===== src/rtl/apb_master.sv =====
// APB requester bridge: valid/ready command in, SETUP/ACCESS sequence on APB, one-cycle response out.
// Optional access timeout is compiled in with `define APB_TIMEOUT_EN.
module apb_master #(
  parameter int unsigned ADDR_WIDTH     = 32,
  parameter int unsigned DATA_WIDTH     = 32,
  parameter int unsigned TIMEOUT_CYCLES = 16
) (
  input  logic                  pclk,
  input  logic                  preset,
  input  logic                  cmd_valid,
  output logic                  cmd_ready,
  input  logic                  cmd_write,
  input  logic [ADDR_WIDTH-1:0] cmd_addr,
  input  logic [DATA_WIDTH-1:0] cmd_wdata,
  output logic                  rsp_valid,
  output logic [DATA_WIDTH-1:0] rsp_rdata,
  output logic                  rsp_err,
  output logic                  psel,
  output logic                  penable,
  output logic                  pwrite,
  output logic [ADDR_WIDTH-1:0] paddr,
  output logic [DATA_WIDTH-1:0] pwdata,
  input  logic                  pready,
  input  logic [DATA_WIDTH-1:0] prdata
);

  typedef enum logic [1:0] {
    IDLE   = 2'd0,
    SETUP  = 2'd1,
    ACCESS = 2'd2
  } state_t;

  if (TIMEOUT_CYCLES < 1) begin : g_bad_timeout
    $error("apb_master: TIMEOUT_CYCLES must be >= 1");
  end

  state_t                  state_q,     state_d;
  logic                    psel_q,      psel_d;
  logic                    penable_q,   penable_d;
  logic                    pwrite_q,    pwrite_d;
  logic [ADDR_WIDTH-1:0]   paddr_q,     paddr_d;
  logic [DATA_WIDTH-1:0]   pwdata_q,    pwdata_d;
  logic                    rsp_valid_q, rsp_valid_d;
  logic [DATA_WIDTH-1:0]   rsp_rdata_q, rsp_rdata_d;
  logic                    rsp_err_q,   rsp_err_d;

`ifdef APB_TIMEOUT_EN
  localparam int unsigned CNT_W = $clog2(TIMEOUT_CYCLES + 1);
  logic [CNT_W-1:0] tmo_cnt_q, tmo_cnt_d;
`endif

  // Next-state and registered-output logic
  always_comb begin
    state_d     = state_q;
    psel_d      = psel_q;
    penable_d   = penable_q;
    pwrite_d    = pwrite_q;
    paddr_d     = paddr_q;
    pwdata_d    = pwdata_q;
    rsp_valid_d = 1'b0;
    rsp_rdata_d = rsp_rdata_q;
    rsp_err_d   = 1'b0;
`ifdef APB_TIMEOUT_EN
    tmo_cnt_d   = tmo_cnt_q;
`endif

    unique case (state_q)
      IDLE: begin
        if (cmd_valid) begin
          pwrite_d  = cmd_write;
          paddr_d   = cmd_addr;
          if (cmd_write) pwdata_d = cmd_wdata;
          psel_d    = 1'b1;
          penable_d = 1'b0;
          state_d   = SETUP;
        end
      end
      SETUP: begin
        penable_d = 1'b1;
        state_d   = ACCESS;
`ifdef APB_TIMEOUT_EN
        tmo_cnt_d = '0;
`endif
      end
      ACCESS: begin
        if (pready) begin
          psel_d      = 1'b0;
          penable_d   = 1'b0;
          state_d     = IDLE;
          rsp_valid_d = 1'b1;
          if (!pwrite_q) rsp_rdata_d = prdata;
        end
`ifdef APB_TIMEOUT_EN
        // Abort on the edge that would bring the stall count to TIMEOUT_CYCLES
        else if (tmo_cnt_q == CNT_W'(TIMEOUT_CYCLES - 1)) begin
          psel_d      = 1'b0;
          penable_d   = 1'b0;
          state_d     = IDLE;
          rsp_valid_d = 1'b1;
          rsp_err_d   = 1'b1;
          rsp_rdata_d = '0;
        end else begin
          tmo_cnt_d = tmo_cnt_q + CNT_W'(1);
        end
`endif
      end
      default: begin
        state_d   = IDLE;
        psel_d    = 1'b0;
        penable_d = 1'b0;
      end
    endcase
  end

  // State and output registers, synchronous active-low reset
  always_ff @(posedge pclk) begin
    if (!preset) begin
      state_q     <= IDLE;
      psel_q      <= 1'b0;
      penable_q   <= 1'b0;
      pwrite_q    <= 1'b0;
      paddr_q     <= '0;
      pwdata_q    <= '0;
      rsp_valid_q <= 1'b0;
      rsp_rdata_q <= '0;
      rsp_err_q   <= 1'b0;
`ifdef APB_TIMEOUT_EN
      tmo_cnt_q   <= '0;
`endif
    end else begin
      state_q     <= state_d;
      psel_q      <= psel_d;
      penable_q   <= penable_d;
      pwrite_q    <= pwrite_d;
      paddr_q     <= paddr_d;
      pwdata_q    <= pwdata_d;
      rsp_valid_q <= rsp_valid_d;
      rsp_rdata_q <= rsp_rdata_d;
      rsp_err_q   <= rsp_err_d;
`ifdef APB_TIMEOUT_EN
      tmo_cnt_q   <= tmo_cnt_d;
`endif
    end
  end

  assign cmd_ready = (state_q == IDLE) && preset;
  assign psel      = psel_q;
  assign penable   = penable_q;
  assign pwrite    = pwrite_q;
  assign paddr     = paddr_q;
  assign pwdata    = pwdata_q;
  assign rsp_valid = rsp_valid_q;
  assign rsp_rdata = rsp_rdata_q;
  assign rsp_err   = rsp_err_q;

endmodule


===== config.mk =====
export PLATFORM = asap7
export DESIGN_NAME = apb_master
export DESIGN_NICKNAME = d
export VERILOG_FILES = /design/src/rtl/apb_master.sv
export SDC_FILE = /design/constraint.sdc
export NUM_CORES = 1
export LEC_CHECK = 0
export BUFFER_PORTS_ARGS = -buffer_cell BUFx2_ASAP7_75t_R
export CORE_MARGIN = 1
export CORE_UTILIZATION = 35
export CORNER = BC
export CTS_CLUSTER_DIAMETER = 5
export CTS_CLUSTER_SIZE = 24
export DETAILED_ROUTE_END_ITERATION = 6
export SYNTH_ARGS = -nofsm -noshare
export SYNTH_HDL_FRONTEND = slang
export SYNTH_SLANG_ARGS = --single-unit

===== constraint.sdc =====
# times in ps, capacitances in fF
create_clock -name pclk -period 213 [get_ports pclk]
set_input_delay 21.3 -clock pclk [delete_from_list [all_inputs] [get_ports pclk]]
set_output_delay 21.3 -clock pclk [all_outputs]
set_load 0.5 [all_outputs]

==> impl_metrics.yaml, run 1 <==
sta:
  fin_worst_skew_ps: 2.73
  timing.final.crit_share_pct: 90.3
  max_freq_mhz: 5200
  tightest_slew_ps: 96.5
  maxSlewViolCount: 0
  tns_ps: 0
  rsz0062_at_grt: "false"
  fin_crit_ps: 192
  setup_violations: 0
  fin_ws_ps: 20.7
  slew_headroom_pct: 69.9
  hold_viol: 0
pwr:
  power_leakage_nw: 51.6
  fin_total_pwr_mw: 1.55
  ir_drop_uv: 5500
  power_density_nw_per_um2: 19300
die:
  die_w_um: 15.1
  initial_core_util_pct: 35.5
  fp.coreArea_sq_um: 169
  rows: 48
  die-height_um: 15.1
  dieArea_sq_um: 227
  ioPinCount: 203
setup_path:
  required_ps: 192
  reg2reg_from: "penable$_SDFFE_PN0P_"
  r2r_slack_ps: 23
  critPathLaunch: "pwrite$_SDFFE_PN0P_"
  worstPathArrival_ps: 171
  worst-setup-path-type: "reg2out"
  critPathLaunchType: "flip-flop"
  cp_max_fo: 25
  ff2ff_path_depth: 3
  endpoint_kind: "primary output"
  r2r_end: "pwdata[12]$_SDFFE_PN0P_"
placed_design:
  pre_cts_slack_ps: 22.6
  place.port_buffers: 201
  hpwl_mm: 1.10
  gp_congestion: 0.581
clocking:
  clock-sinks: 101
  cts_setup_buffers: 0
  insertion_delay_ps: 48
  clockRootBuffer: "BUFx4"
  clockBufferDepth: 2
  cts_tree: "done"
  cts_buffers: 9
  htree_levels: 3
  clk_pin_slew_ps: 22
global_routing:
  grt_pass1_vias: 4810
  grt_max_degree: 34
  grt_overflow: 0
  grt.total_usage_pct: 8.01
  grt_pass1_wl_mm: 2.34
routing:
  vias: 4976
  dr_wl_m3_um: 645
  top_layer_used: "M5"
  wl_m4_um: 188
  wl_m2_um: 580
  drtAntennaViolNets: 0
  drt-initial-drc-count: 159
  post_drt_wl_per_cell_um: 1.94
  routed_wl_mm: 1.52
  drc: 0
  viasPerCell: 6.36
  dr.pass1.iters: 4
synthesis:
  syn_nets: 555
  netlist_area_sq_um: 59.9
  yosysSeqAreaShare_pct: 49.2
  synth_compound_area_share_pct: 19.2
  synth-simple-area-share_pct: 18.4
  synthAdderAreaFrac_pct: 0
  post-synth-top-area-cell: "DFFHQNx1"
  synthDistinctLibCells: 20
  synth-xor-area-share_pct: 0
  ys_seq_elements: 101
  synth_comb_area_leader: "compound AO/OA/AOI/OAI gates"
  synth_warnings: 1
  syn_inst: 454
  synth.area.top_cells: "DFFHQNx1 49%, OA211x2 19%, OR2x2 9.4%"
  yosysTopAreaCellShare_pct: 49.2
  syn_area_per_cell_sq_um: 0.132
final_layout:
  antennaDiodeCount: 0
  drive_gt1_share_pct: 64.6
  final_util_pct: 47.7
  final_cell_mix: "249 x BUFx2, 101 x INVx1, 101 x DFFHQNx1"
  area_growth_pct: 34.3
  final_nets: 784
  mostFrequentLayoutCell: "BUFx2"
hold_path:
  min_from: "cmd_wdata[21]"
  whs_path_depth: 3
  hold_path.class: "in2reg"
  min_to: "pwdata[21]$_SDFFE_PN0P_"
outcome:
  outcome: "completed"
job:
  maxCapViolCount: 0
## how the worst max path moves through the flow
stage                                         end  depth (start not counted)
final                                      pwrite                          3
after global routing                       pwrite                          3
after CTS                                  pwrite                          3
after detailed placement  pwdata[15]$_SDFFE_PN0P_                          3
after global placement    pwdata[15]$_SDFFE_PN0P_                          3
after floorplan           pwdata[22]$_SDFFE_PN0P_                          5
## synth_stat cells
cell type	number
AND2x2	4
AND3x1	4
AND3x4	1
AND4x1	2
AND4x2	1
AO21x1	2
AO33x2	1
BUFx2	30
BUFx3	7
BUFx6f	4
DFFHQNx1	101
INVx1	101
INVx3	1
NAND2x2	1
NAND3x2	1
OA211x2	95
OA21x2	1
OR2x2	64
OR5x1	32
TIELOx1	1
## critical path: stages (launching register included)
cell	delay, ps
DFFHQNx1	42
INVx1	26
BUFx6f	26
BUFx2	20
## state kept, by name, summed over array words and instances (netlist names)
register,count
paddr,32
penable,1
psel,1
pwdata,32
pwrite,1
rsp_rdata,32
rsp_valid,1
state_q,1
## power by group
group	internal (mW)	leakage [nW]	switching (mW)
sequential	0.774	16.4	0.0154
clock	0.217	1.60	0.238
combinational	0.184	33.6	0.125
## timing repair
item | CTS | global route
gates resized for setup | 0 | 0
hold buffers | 35 | 12
hold endpoints to repair | 34 | 12
setup endpoints to repair | 0 | 0
## cells by family after synthesis
family                 Yosys count
AOI/OAI and AO/OA               99
and+or+nand+nor                110
other                            1
buffers and inverters          143
DFF                            101
## through the flow
step | hold WS, ps | std cells | cell area [sq um]
floorplan | 22.0 | 454 | 59.9
global placement | 37.7 | 721 | 75.1
detailed placement | 37.8 | 721 | 75.1
CTS | 0.223 | 771 | 79.5
global route | 0.0332 | 783 | 80.4
finish | 2.63 | 783 | 80.4
## area by class of cell
class | count | area, sq um
tie cells | 1 | 0.0437
repair buffers | 259 | 19.2
clock inverters | 2 | 0.146
clock buffers | 13 | 1.78
multi-input cells | 209 | 22.5
well taps | 96 | 2.80
flip-flops and latches | 101 | 29.5
fillers | 895 | 88.2
inverters | 102 | 4.49
## per-layer routing
| metal | vias to the layer above | global-route usage (%) |
|---|---|---|
| M1 | 1981 | - |
| M2 | 2537 | 17.2 |
| M3 | 342 | 14.1 |
| M4 | 116 | 4.47 |
| M5 | 0 | 3.93 |
| M6 | 0 | 0 |
| M7 | - | 0 |
Note: power is estimated with default switching activity, not from simulation.
==> run 2, diff against run 1 <==
--- a/config.mk
+++ b/config.mk
@@ -12,6 +12,8 @@
 export CTS_CLUSTER_DIAMETER = 5
 export CTS_CLUSTER_SIZE = 24
 export DETAILED_ROUTE_END_ITERATION = 6
+export MAX_ROUTING_LAYER = M5
+export PLACE_DENSITY = 0.63
 export SYNTH_ARGS = -nofsm -noshare
 export SYNTH_HDL_FRONTEND = slang
 export SYNTH_SLANG_ARGS = --single-unit
==> impl_metrics.yaml, run 2 (synthesized netlist as in run 1, its figures left out) <==
final_layout:
  final_nets: 803
  multi_input_area_sq_um: 22.5
  antennaDiodeCount: 0
  final_cell_mix: "267 x BUFx2, 101 x INVx1, 101 x DFFHQNx1"
  final_util_pct: 48.7
  fin_cells: 803
  drive_gt1_share_pct: 65.6
  mostFrequentLayoutCell: "BUFx2"
  regArea_sq_um: 29.5
  fillers: 838
  stdcell_area_sq_um: 82.1
  area_growth_pct: 37.1
routing:
  vias: 5074
  viasPerCell: 6.32
  routed_wl_mm: 1.55
  drc: 0
  dr.pass1.iters: 4
  drtAntennaViolNets: 0
  drt-initial-drc-count: 145
  wl_m4_um: 176
  post_drt_wl_per_cell_um: 1.93
  dr_wl_m3_um: 659
  wl_m2_um: 580
setup_path:
  required_ps: 192
  worst-setup-path-type: "reg2out"
  cp_max_fo: 6
  critPathLaunch: "state_q[0]$_SDFFE_PN0P_"
  cp_num_buf_inv: 2
  worstPathArrival_ps: 170
  endpoint_kind: "primary output"
  reg2reg_from: "state_q[0]$_SDFFE_PN0P_"
  slowest_delay_ps: 61
  cp_cell_sequence: "BUFx3 -> AND3x1 -> BUFx2"
  cp_top_family: "flip-flops"
  critPathLaunchType: "flip-flop"
  slowest_stage: "DFFHQNx1"
sta:
  fin_worst_skew_ps: 2.91
  max_freq_mhz: 5240
  timing.final.crit_share_pct: 89.7
  holdWs_ps: 3.83
  rsz0062_at_grt: "false"
  hold_viol: 0
  setup_violations: 0
  tns_ps: 0
  fin_ws_ps: 22.0
  maxSlewViolCount: 0
  tightest_slew_ps: 92.2
  slew_headroom_pct: 71.2
  fin_crit_ps: 191
pwr:
  ir_drop_uv: 4980
  power_density_nw_per_um2: 19200
  fin_total_pwr_mw: 1.58
  power_leakage_nw: 52.5
placed_design:
  dp.cells: 722
  pre_cts_slack_ps: 39.1
  gp_congestion: 0.613
  hpwl_mm: 1.08
  place_area_sq_um: 75.1
  place.port_buffers: 201
die:
  dieArea_sq_um: 227
  rows: 48
  die-height_um: 15.1
  fp.coreArea_sq_um: 169
  die_w_um: 15.1
  ioPinCount: 203
  initial_core_util_pct: 35.5
outcome:
  outcome: "completed"
global_routing:
  grt_max_degree: 68
  grt_pass1_vias: 4859
  grt_overflow: 0
  grt_pass1_wl_mm: 2.33
  grt.total_usage_pct: 10.4
clocking:
  clk_pin_slew_ps: 23
  clockRootBuffer: "BUFx4"
  clockBufferDepth: 2
  cts_buffers: 9
  htree_levels: 3
  cts_tree: "done"
  clock-sinks: 101
  insertion_delay_ps: 49
  cts_setup_buffers: 0
hold_path:
  hold_path.class: "in2reg"
  min_from: "cmd_wdata[26]"
job:
  maxCapViolCount: 0
run 2: cell types whose count changed in the layout (fill, tap and decap cells not counted), sizes merged:
cell / delta
BUF: +19
CKINVDC: +1
run 2: final cells by class:
type	count	area share, %
flip-flops and latches	101	35.9
clock inverters	3	0.568
inverters	102	5.47
tie cells	1	0.0533
well taps	96	3.41
repair buffers	278	25.0
clock buffers	13	2.17
multi-input cells	209	27.4
run 2: worst reg2reg max path, stage by stage, from the launching register on:
cell	delay, ps
DFFHQNx1	61
BUFx3	25
AND4x1	26
BUFx3	24
OA211x2	32
run 2: metal layers:
layer | GRT usage, % | share of wire [%]
M3 | 13.5 | 43
M2 | 17.5 | 37
M6 | - | 0
M7 | - | 0
M4 | 4.05 | 11
M5 | 4.71 | 8.5
run 2: path summary, 6_finish.rpt:
check / endpoint / slack (ps) / cells past startpoint
worst min-delay path: pwdata[26]$_SDFFE_PN0P_ / 4 / 3
worst max-delay path: cmd_ready / 22 / 3
worst min register to register: rsp_rdata[11]$_SDFFE_PN0P_ / 52 / 2
worst max register to register: rsp_rdata[30]$_SDFFE_PN0P_ / 38 / 4
run 2: power breakdown:
| part | leakage [nW] | switching (mW) | internal, mW |
|---|---|---|---|
| Combinational | 34.4 | 0.128 | 0.190 |
| Clock | 1.69 | 0.248 | 0.222 |
| Sequential | 16.4 | 0.0154 | 0.774 |
| Total | 52.5 | 0.392 | 1.19 |
run 2: timing repair:
item,CTS,global route
setup endpoints to repair,0,0
gates resized for setup,0,0
endpoints found under the hold margin,34,24
hold buffers,41,24
==> run 3, diff against run 2 <==
==> constraint.sdc (replaced) <==
# times in ps, capacitances in fF
create_clock -name pclk -period 200 [get_ports pclk]
set_input_delay 20 -clock pclk [delete_from_list [all_inputs] [get_ports pclk]]
set_output_delay 20 -clock pclk [all_outputs]
set_load 0.5 [all_outputs]
==> impl_metrics.yaml, run 3 (synthesized netlist as in run 1, its figures left out) <==
outcome:
  outcome: "completed"
clocking:
  clockBufferDepth: 2
  cts_tree: "done"
  clockRootBuffer: "BUFx4"
  clk_pin_slew_ps: 21
  cts_buffers: 9
  clock-sinks: 101
  insertion_delay_ps: 49
  htree_levels: 3
die:
  ioPinCount: 203
  die-height_um: 15.1
  fp.coreArea_sq_um: 169
  initial_core_util_pct: 35.5
  dieArea_sq_um: 227
  rows: 48
  die_w_um: 15.1
sta:
  tightest_slew_ps: 113
  holdWs_ps: 5.44
  setup_violations: 0
  max_freq_mhz: 5240
  fin_worst_skew_ps: 2.42
  tns_ps: 0
  slew_headroom_pct: 64.8
  maxSlewViolCount: 0
  rsz0062_at_grt: "false"
  fin_crit_ps: 191
  fin_ws_ps: 9.03
  hold_viol: 0
  timing.final.crit_share_pct: 95.5
final_layout:
  fillers: 876
  mostFrequentLayoutCell: "BUFx2"
  multi_input_area_sq_um: 22.5
  final_nets: 808
  antennaDiodeCount: 0
  drive_gt1_share_pct: 66.0
  regArea_sq_um: 29.5
  final_cell_mix: "268 x BUFx2, 101 x INVx1, 100 x DFFHQNx1"
  area_growth_pct: 37.7
setup_path:
  endpoint_kind: "primary output"
  reg2reg_from: "penable$_SDFFE_PN0P_"
  cp_cell_sequence: "BUFx6f -> AND3x1 -> BUFx2"
  slowest_stage: "DFFHQNx2"
  required_ps: 180
  critical_path_depth: 3
  ff2ff_path_depth: 5
  slowest_delay_ps: 49
  r2r_end: "rsp_rdata[6]$_SDFFE_PN0P_"
  worst-setup-path-type: "reg2out"
  crit_path_end: "cmd_ready"
  cp_num_buf_inv: 2
  cp_max_fo: 35
  critPathLaunchType: "flip-flop"
  critPathLaunch: "penable$_SDFFE_PN0P_"
  cp_top_family: "flip-flops"
  r2r_slack_ps: 27
  worstPathArrival_ps: 171
routing:
  vias: 5028
  post_drt_wl_per_cell_um: 1.91
  routed_wl_mm: 1.55
  drc: 0
  dr.pass1.iters: 4
  viasPerCell: 6.22
  drtAntennaViolNets: 0
  drt-initial-drc-count: 118
  dr_wl_m3_um: 674
  wl_m2_um: 601
  wl_m4_um: 162
global_routing:
  grt_pass1_vias: 4981
  grt_max_degree: 63
  grt_pass1_wl_mm: 2.39
  grt.total_usage_pct: 10.6
  grt_overflow: 0
placed_design:
  pre_cts_slack_ps: 29.7
  hpwl_mm: 1.10
  place.port_buffers: 201
  gp_congestion: 0.613
pwr:
  power_leakage_nw: 53.2
  ir_drop_uv: 4730
  power_density_nw_per_um2: 20400
job:
  maxCapViolCount: 0
hold_path:
  hold_path.class: "in2reg"
-- run 3: timing repair --
action	CTS	global route
hold endpoints to repair	34	6
hold buffers	61	6
setup endpoints to repair	1	1
resized for setup	2	2
setup buffers	0	2
-- run 3: how the worst min path moves through the flow --
| stage | slack [ps] | start | cells after the start | to |
|---|---|---|---|---|
| floorplan | 21 | pready | 1 | rsp_valid$_SDFF_PN0_ |
| global placement | 38 | pready | 2 | rsp_valid$_SDFF_PN0_ |
| detailed placement | 39 | pready | 2 | rsp_valid$_SDFF_PN0_ |
| CTS | 0.1 | cmd_wdata[31] | 3 | pwdata[31]$_SDFFE_PN0P_ |
| global route | 0.8 | cmd_addr[14] | 4 | paddr[14]$_SDFFE_PN0P_ |
| finish | 5 | cmd_addr[14] | 4 | paddr[14]$_SDFFE_PN0P_ |
-- run 3: cell type report --
class | count | area share (%)
Inverter | 102 | 5.45
Multi-Input combinational cell | 209 | 27.3
Clock inverter | 3 | 0.336
Tap cell | 96 | 3.40
Clock buffer | 13 | 2.10
Tie cell | 1 | 0.0531
Sequential cell | 101 | 35.7
Timing Repair Buffer | 283 | 25.6
-- run 3: power breakdown --
part           total [mW]  internal (mW)  switching (mW)
logic               0.346          0.206           0.139
registers           0.839          0.824          0.0147
clock network       0.496          0.232           0.264
-- run 3: metrics by stage --
| stage | total power, mW | instances | utilization [%] | instance area [sq um] |
|---|---|---|---|---|
| 2_1_floorplan | 1.07 | 454 | - | 59.9 |
| 3_3_place_gp | 1.18 | 723 | 44.6 | 75.3 |
| 3_5_place_dp | 1.18 | 723 | 44.6 | 75.3 |
| 4_1_cts | 1.69 | 800 | 48.5 | 81.8 |
| 5_1_grt | 1.73 | 808 | 48.9 | 82.4 |
| 6_report | 1.68 | 808 | 48.9 | 82.4 |
-- run 3: worst reg2reg max path, stage by stage, from the launching register on --
cell      delay, ps
DFFHQNx2         50
BUFx3            18
INVx1            13
AND4x1           27
BUFx6f           19
OA211x2          39
-- run 3: metal layers --
layer	vias up	part of all wire, %	GRT usage, %
M3	358	44	15.0
M1	2030	-	-
M2	2520	39	17.4
M6	0	0	-
M5	0	6.9	3.99
M7	-	0	-
M4	120	10	3.86
